`config.mk`:
```
export PLATFORM = ihp-sg13g2
export DESIGN_NAME = perf_counter_bank
export DESIGN_NICKNAME = d
export VERILOG_FILES = /design/src/rtl/lc3b_types.sv /design/src/rtl/perf_counter_channel.sv /design/src/rtl/perf_counter_bank.sv
export SDC_FILE = /design/constraint.sdc
export NUM_CORES = 2
export LEC_CHECK = 0
export ABC_CLOCK_PERIOD_IN_PS = 22300
export BUFFER_PORTS_ARGS = -buffer_cell sg13g2_buf_2
export CAP_MARGIN = 20
export CORE_MARGIN = 20
export CORE_UTILIZATION = 50
export DETAILED_ROUTE_END_ITERATION = 8
export PLACE_DENSITY = 0.68
export SYNTH_ARGS = -nofsm -noshare
export SYNTH_HDL_FRONTEND = slang
export SYNTH_SLANG_ARGS = --single-unit
```
`constraint.sdc`:
```
create_clock -name clk -period 22.3 [get_ports clk]
set_input_delay 4.46 -clock clk [delete_from_list [all_inputs] [get_ports clk]]
set_output_delay 4.46 -clock clk [all_outputs]
set_load 0.01 [all_outputs]
```
`src/rtl/lc3b_types.sv`:
```
// Shared LC-3b perf counter types: register decode, CTRL bit positions and counter width type.
package lc3b_types;

    typedef logic [15:0] lc3b_word;
    typedef logic [31:0] lc3b_perfcnt_t;

    localparam int unsigned PERFCNT_CTRL_COUNT_EN = 0;
    localparam int unsigned PERFCNT_CTRL_IRQ_EN   = 1;
    localparam int unsigned PERFCNT_CTRL_BITS     = 2;
    localparam logic [PERFCNT_CTRL_BITS-1:0] PERFCNT_CTRL_RESET = 2'b01;

    typedef enum logic [2:0] {
        RegCntLo,
        RegCntHi,
        RegCtrl,
        RegOvf,
        RegNone
    } perfcnt_reg_e;

    // Counters occupy 0..2*num_ch-1 as lo/hi pairs, then CTRL and OVF.
    function automatic perfcnt_reg_e perfcnt_decode(input int unsigned sel,
                                                    input int unsigned num_ch);
        if (sel < 2 * num_ch) begin
            return sel[0] ? RegCntHi : RegCntLo;
        end
        if (sel == 2 * num_ch) begin
            return RegCtrl;
        end
        if (sel == 2 * num_ch + 1) begin
            return RegOvf;
        end
        return RegNone;
    endfunction

endpackage

```
`src/rtl/perf_counter_channel.sv`:
```
// One performance counter: level/edge qualification, saturate or wrap at all-ones, clear.
module perf_counter_channel #(
    parameter int unsigned CNT_WIDTH = 32,
    parameter bit          EDGE      = 1'b0,
    parameter bit          SATURATE  = 1'b1
) (
    input  logic                 clk,
    input  logic                 rst,
    input  logic                 i_event,
    input  logic                 i_count_en,
    input  logic                 i_clear,
    output logic [CNT_WIDTH-1:0] o_count,
    output logic                 o_ovf
);

    logic                 r_prev;
    logic [CNT_WIDTH-1:0] r_count;
    logic [CNT_WIDTH-1:0] w_count_d;
    logic                 w_qual;
    logic                 w_inc;
    logic                 w_at_max;

    always_comb begin
        w_qual    = EDGE ? (i_event & ~r_prev) : i_event;
        // A clear in the same cycle suppresses the increment and its overflow.
        w_inc     = i_count_en & w_qual & ~i_clear;
        w_at_max  = &r_count;
        o_ovf     = w_inc & w_at_max;
        w_count_d = r_count;
        if (i_clear) begin
            w_count_d = '0;
        end else if (w_inc) begin
            if (!w_at_max) begin
                w_count_d = r_count + CNT_WIDTH'(1);
            end else if (!SATURATE) begin
                w_count_d = '0;
            end
        end
    end

    always_ff @(posedge clk or posedge rst) begin
        if (rst) begin
            r_prev  <= 1'b0;
            r_count <= '0;
        end else begin
            r_prev  <= i_event;
            r_count <= w_count_d;
        end
    end

    assign o_count = r_count;

endmodule

```
`src/rtl/perf_counter_bank.sv`:
```
// MMIO bank of event counters with 16-bit halves and shared high-half snapshot.
// Optional sticky overflow flags and interrupt are built when PERFCNT_OVF_IRQ_EN is defined.
module perf_counter_bank
    import lc3b_types::*;
#(
    parameter int unsigned NUM_CH    = 16,
    parameter int unsigned CNT_WIDTH = 32,
    parameter logic [15:0] EDGE_MASK = 16'h0000,
    parameter bit          SATURATE  = 1'b1,
    parameter int unsigned ADDR_W    = 6
) (
    input  logic              clk,
    input  logic              rst,
    input  logic [NUM_CH-1:0] event_in,
    input  logic [ADDR_W-1:0] mmio_sel,
    input  logic              mmio_read,
    input  logic              mmio_write,
    input  lc3b_word          mmio_wdata,
    output lc3b_word          mmio_rdata,
    output logic              mmio_resp,
    output logic              ovf_irq
);

    logic [CNT_WIDTH-1:0]         w_cnt [NUM_CH];
    lc3b_perfcnt_t                w_cnt_ext [NUM_CH];
    logic [NUM_CH-1:0]            w_clear;
    logic [NUM_CH-1:0]            w_ovf_pulse;
    logic [NUM_CH-1:0]            w_ovf_rd;
    logic [PERFCNT_CTRL_BITS-1:0] r_ctrl;
    lc3b_word                     r_snap;
    lc3b_word                     w_snap_d;
    lc3b_word                     r_rdata;
    lc3b_word                     w_rdata;
    logic                         r_resp;
    int unsigned                  w_sel;
    perfcnt_reg_e                 w_kind;
    logic                         w_is_cnt;
    logic                         w_rd_only;
    logic                         w_ctrl_wr;

    assign w_sel     = 32'(mmio_sel);
    assign w_kind    = perfcnt_decode(w_sel, NUM_CH);
    assign w_is_cnt  = (w_kind == RegCntLo) || (w_kind == RegCntHi);
    assign w_rd_only = mmio_read & ~mmio_write;
    assign w_ctrl_wr = mmio_write & (w_kind == RegCtrl);

    for (genvar c = 0; c < NUM_CH; c++) begin : g_ch
        assign w_clear[c]   = mmio_write & w_is_cnt & ((w_sel >> 1) == 32'(c));
        assign w_cnt_ext[c] = lc3b_perfcnt_t'(w_cnt[c]);

        perf_counter_channel #(
            .CNT_WIDTH (CNT_WIDTH),
            .EDGE      (EDGE_MASK[c]),
            .SATURATE  (SATURATE)
        ) u_channel (
            .clk        (clk),
            .rst        (rst),
            .i_event    (event_in[c]),
            .i_count_en (r_ctrl[PERFCNT_CTRL_COUNT_EN]),
            .i_clear    (w_clear[c]),
            .o_count    (w_cnt[c]),
            .o_ovf      (w_ovf_pulse[c])
        );
    end

    // A read that collides with a write returns 0 and does not touch the snapshot.
    always_comb begin
        w_rdata  = '0;
        w_snap_d = r_snap;
        if (w_rd_only) begin
            case (w_kind)
                RegCntLo: begin
                    for (int unsigned c = 0; c < NUM_CH; c++) begin
                        if ((w_sel >> 1) == c) begin
                            w_rdata  = w_cnt_ext[c][15:0];
                            w_snap_d = w_cnt_ext[c][31:16];
                        end
                    end
                end
                RegCntHi: w_rdata = r_snap;
                RegCtrl:  w_rdata = 16'(r_ctrl);
                RegOvf:   w_rdata = 16'(w_ovf_rd);
                default:  w_rdata = '0;
            endcase
        end
    end

    always_ff @(posedge clk or posedge rst) begin
        if (rst) begin
            r_ctrl  <= PERFCNT_CTRL_RESET;
            r_snap  <= '0;
            r_rdata <= '0;
            r_resp  <= 1'b0;
        end else begin
            if (w_ctrl_wr) begin
                r_ctrl <= mmio_wdata[PERFCNT_CTRL_BITS-1:0];
            end
            r_snap  <= w_snap_d;
            r_rdata <= w_rdata;
            r_resp  <= mmio_read | mmio_write;
        end
    end

`ifdef PERFCNT_OVF_IRQ_EN
    logic [NUM_CH-1:0] r_ovf;
    logic [NUM_CH-1:0] w_ovf_d;
    logic [NUM_CH-1:0] w_ovf_clr;
    logic              w_ovf_wr;
    logic              r_irq;

    assign w_ovf_wr  = mmio_write & (w_kind == RegOvf);
    assign w_ovf_clr = w_ovf_wr ? mmio_wdata[NUM_CH-1:0] : '0;
    // New overflow wins over a same-cycle write-1-to-clear.
    assign w_ovf_d   = (r_ovf & ~w_ovf_clr) | w_ovf_pulse;

    always_ff @(posedge clk or posedge rst) begin
        if (rst) begin
            r_ovf <= '0;
            r_irq <= 1'b0;
        end else begin
            r_ovf <= w_ovf_d;
            r_irq <= (|r_ovf) & r_ctrl[PERFCNT_CTRL_IRQ_EN];
        end
    end

    assign w_ovf_rd = r_ovf;
    assign ovf_irq  = r_irq;
`else
    assign w_ovf_rd = '0;
    assign ovf_irq  = 1'b0;
`endif

    logic w_unused;
    assign w_unused = ^{mmio_wdata, w_ovf_pulse};

    assign mmio_rdata = r_rdata;
    assign mmio_resp  = r_resp;

endmodule
```
# Yosys cells after proc, flatten, opt, wreduce, memory -nomap -nowiden
# Cells that the tools add are included.
[classes]
add_sub_neg = 16
n_lt_le_gt_ge = 1
n_eq_ne = 35
muxes = 95
bitwise = 69
reduce_logical = 53
[ops]
columns = ["op", "count"]
rows = [
  ["32-bit two-way mux", 48],
  ["16-bit two-way mux", 33],
  ["32-bit by 1-bit adder with 32-bit output, second input constant", 16],
  ["32-bit AND reduction", 16],
  ["1-bit bitwise AND", 51],
  ["16-bit case mux with 3 select lines", 1],
  ["5-bit by 4-bit equality test with 1-bit output, second input constant", 8],
  ["32-bit logical NOT", 1],
  ["2-bit by 1-bit inequality test with 1-bit output, second input constant", 16],
  ["2-bit AND reduction", 16],
  ["2-bit nonzero test", 16],
  ["5-bit by 3-bit equality test with 1-bit output, second input constant", 4],
  ["3-bit two-way mux", 6],
  ["1-bit inverter", 17],
  ["16-bit nonzero test", 1],
  ["6-bit equality test, second input constant", 2],
  ["5-bit by 2-bit equality test with 1-bit output, second input constant", 2],
  ["1-bit two-way mux", 7],
  ["6-bit less-than comparator, second input constant", 1],
  ["5-bit by 1-bit equality test with 1-bit output, second input constant", 1],
  ["3-bit by 1-bit equality test with 1-bit output, second input constant", 1],
  ["3-bit by 2-bit equality test with 1-bit output, second input constant", 1],
  ["3-bit logical NOT", 1],
  ["3-bit AND reduction", 1],
  ["other kinds (2)", 2],
]
[totals]
regBits = 547
in_bits = 42

# Depth between registers and ports, before layout
[depth]
word_depth = 19
ltp_mapped = 12
ltp_nobuf = 7

# By module
# Synthesis repeated with hierarchy kept, for this count alone.
[hier_totals]
cells_unflattened = 4320
hier_area_um2 = 65346.9
[modules_own_cells]
columns = ["mod", "instances", "cells_per_inst", "area_each_um2", "seq_area_each_um2"]
rows = [
  ["perf_counter_channel (g_ch[0].u_channel ...)", 15, 214, 3429.2, 1567.6],
  ["perf_counter_bank", 1, 893, 10472.2, 1714.6],
  ["perf_counter_channel (g_ch[9].u_channel)", 1, 217, 3436.4, 1567.6],
]

# Worst setup path after synthesis
# No wires, ideal clock.
[synth_timing]
path_kind = "input-to-reg"
start = "input mmio_sel[4]"
end = "register r_snap[13]"
arrival_time_ns = 5.475
t_required_ns = 22.181
path_slack_ns = 16.706
path_stages = 10
cell_sequence = "buf_2 -> buf_4 -> nor3_2 -> and2_1 -> buf_2 -> a21oi_1 -> a221oi_1 -> o21ai_1 -> a221oi_1 -> mux2_1"
[synth_between]
elab_chain_len = 16
elab_cells_between_ends = 48
classes_between = "order compare: 1; eq/ne: 17; mux: 26; reduce/logical: 4"
[synth_lines]
columns = ["item", "line_no", "source"]
rows = [
  ["start: declaration", "perf_counter_bank.sv:15", "input logic [ADDR_W-1:0] mmio_sel,"],
  ["5-bit by 1-bit equality test with 1-bit output", "perf_counter_bank.sv:74", "if ((w_sel >> 1) == c) begin"],
  ["16-bit two-way mux (15 in series)", "perf_counter_bank.sv:74", ""],
  ["end signal: assignment", "perf_counter_bank.sv:98", "r_snap <= w_snap_d;"],
  ["end: declaration", "perf_counter_bank.sv:30", "lc3b_word r_snap;"],
]
# Several ways; a longest one is shown, not always the timed one. The select of a mux whose other input is x is not followed.
# A chain may end at the register's enable or synchronous reset.

# Worst setup path after layout
[layout_timing]
start = "input mmio_sel[5]"
end = "register r_snap[10]"
# Same word-level chain as after synthesis.

==> results.json <==
{
  "synthMuxAreaShare": 0.009481,
  "cts_resized": 0,
  "fin_skew_ps": 11.08,
  "yosys.area_share.simple": 0.2701,
  "yosysTopAreaCellShare": 0.4376,
  "areaGrowthSynthToFinish_pct": 1.283,
  "period_minus_slack_ps": 6954,
  "die_y_um": 390.0,
  "pin_count": 60,
  "cts_tree": "done",
  "vias": 27259,
  "synth_cell_types": 37,
  "synth_xor_area_frac": 0.1000,
  "final_cells": 3810,
  "cts.sinks": 547,
  "reg2reg_depth": 8,
  "final_util": 0.5160,
  "place.gp.congestion": 0.5894,
  "port_buffers": 44,
  "grt_max_degree": 17,
  "tns_ps": 0,
  "worst-path-max-fanout": 8,
  "die_area_sq_um": 152100,
  "worst_setup_path_end_kind": "register",
  "hold_path.class": "reg2reg",
  "min_delay_path_depth": 2,
  "synth-seq-cells": 547,
  "fin_ws_ps": 15350,
  "hold_viol": 0,
  "drive_above_1_share": 0.05013,
  "antenna_left": 0,
  "p_leak_nw": 3956,
  "max_freq_mhz": 143.8,
  "synth_fp_nets": 4063,
  "final_net_count": 3842,
  "syn_inst": 4021,
  "violations": "max-fanout violations",
  "status": "finished with violations",
  "start_util": 0.5095,
  "synth_comb_area_leader": "simple AND/OR/NAND/NOR gates",
  "path_class": "in2reg",
  "track_usage": 0.1185,
  "cts.path.max_buffers": 3,
  "yosysMostFrequentCell": "nor2_1",
  "synthTopCellsByCount": "nor2_1, dfrbpq_1, buf_1",
  "placed_area_sq_um": 57580,
  "syn_area_sq_um": 61240,
  "relSlewSlack": 0.7254,
  "holdWs_ps": 295.9,
  "antenna_found_initial": 2,
  "synthFlopType": "dfrbpq_1",
  "rows": 91,
  "overflow": 0,
  "synth-compound-area-share": 0.07400,
  "syn_avg_cell_area_sq_um": 15.23,
  "n_fill_cell": 6693,
  "placed_cells": 3712,
  "worstPathArrival_ps": 7180,
  "grt_pass1_wl_um": 205400,
  "cts_setup_buffers": 0,
  "seq_area_frac_synth": 0.4376,
  "yosys.area.top_type": "dfrbpq_1",
  "ir_drop_uv": 1306,
  "fp.dieW_um": 390.0,
  "yosys-top-cells-area": "dfrbpq_1, nor2_1, xor2_1",
  "via_per_inst": 7.155,
  "preCtsSetupSlack_ps": 15220,
  "clk_pin_slew_ps": 30,
  "drv_fanout": 1,
  "max-cap-violations": 0,
  "tapCellCount": 0,
  "core_sq_um": 120200,
  "num_antenna_cells": 0,
  "postCtsHoldBufs": 0,
  "drc": 0,
  "setup_viol": 0,
  "cts_max_level": 4,
  "fin_crit_sh": 0.3118,
  "clock-root-buffer": "buf_16",
  "design_area_sq_um": 62030,
  "first_iter_violations": 2312,
  "startpoint_type": "primary input",
  "dr.pass1.iters": 5,
  "crit_required_ps": 22520,
  "tightestPinTransition_ps": 688.6,
  "p_total_mw": 2.729,
  "totalWireLength_um": 142000,
  "ys_warn_count": 1,
  "wl_per_cell_um": 37.28,
  "dp_hpwl_um": 114300,
  "maxSlewViolCount": 0,
  "rsz0062_at_grt": "false",
  "clk_latency_ps": 340,
  "grt_pass1_vias": 26456,
  "numCtsBuffers": 86,
  "p_per_area_nw_per_um2": 44.00
}
## area by class of cell
| cell class | instances | area, sq um | share of cell area |
|---|---|---|---|
| sequential | 547 | 26800 | 0.4320 |
| timing repair buffer | 327 | 2453 | 0.03955 |
| inverter | 99 | 540.7 | 0.008717 |
| multi-input combinational | 2738 | 27790 | 0.4479 |
| tie | 1 | 7.258 | 0.0001170 |
| clock buffer | 98 | 4445 | 0.07166 |
## kinds of logic (layout without fill, tap and decap cells)
group	Yosys count	after routing
XOR/XNOR	422	422
AO/OA/AOI/OAI	442	442
AND/OR/NAND/NOR	1842	1842
multiplexers	32	32
flip-flops	547	547
buffers and inverters	735	524
other	1	1
## report_power, final
part	internal, mW	switching [mW]
combinational	0.0817	0.113
clock	0.637	0.311
sequential	1.48	0.107
total	2.20	0.530
## critical path, stage by stage
cell      delay (ps)
buf_2             90
buf_1            170
buf_1            220
nand3b_1         290
nor2_1           430
buf_1            300
buf_1            200
a22oi_1          150
o21ai_1          190
a21oi_1          220
o21ai_1          300
and2_1           140
## final timing paths
| kind | startpoint | endpoint | slack (ps) |
|---|---|---|---|
| worst min-delay path | r_snap[0] | r_snap[0] | 300 |
| worst max-delay path | mmio_sel[5] | r_snap[10] | 15350 |
| worst min register to register | r_snap[0] | r_snap[0] | 300 |
| worst max register to register | r_ctrl[0] | g_ch[9].u_channel.o_count[23] | 20080 |
| max in group asynchronous | rst | g_ch[5].u_channel.o_count[24] | 15920 |
| min in group asynchronous | rst | g_ch[10].u_channel.o_count[26] | 4480 |
## metal layers
metal   routed length (um)  GRT usage
Metal3               67900     0.2053
Metal5                 783  0.0009098
Metal2               60550     0.2580
Metal4               12810    0.01521
## sequential cells by signal, summed over array words and instances, names as in the netlist
register	flops
g_ch.u_channel.o_count	512
mmio_rdata	16
mmio_resp	1
r_ctrl	2
r_snap	16
## layout by cell type (no fill, tap or decap), types with 17 or more instances in the layout
cell type	n
a21oi_1	107
a221oi_1	33
a22oi_1	162
and2_1	72
and3_1	68
and4_1	73
buf_1	283
buf_16	98
buf_2	44
dfrbpq_1	547
inv_1	98
mux2_1	32
nand2_1	284
nand2b_1	44
nand3_1	192
nand3b_1	17
nand4_1	138
nor2_1	637
nor2b_1	66
nor3_1	109
nor3_2	18
nor4_1	49
o21ai_1	126
or2_1	25
xnor2_1	175
xor2_1	247
Note: power is estimated with default switching activity, not from simulation.
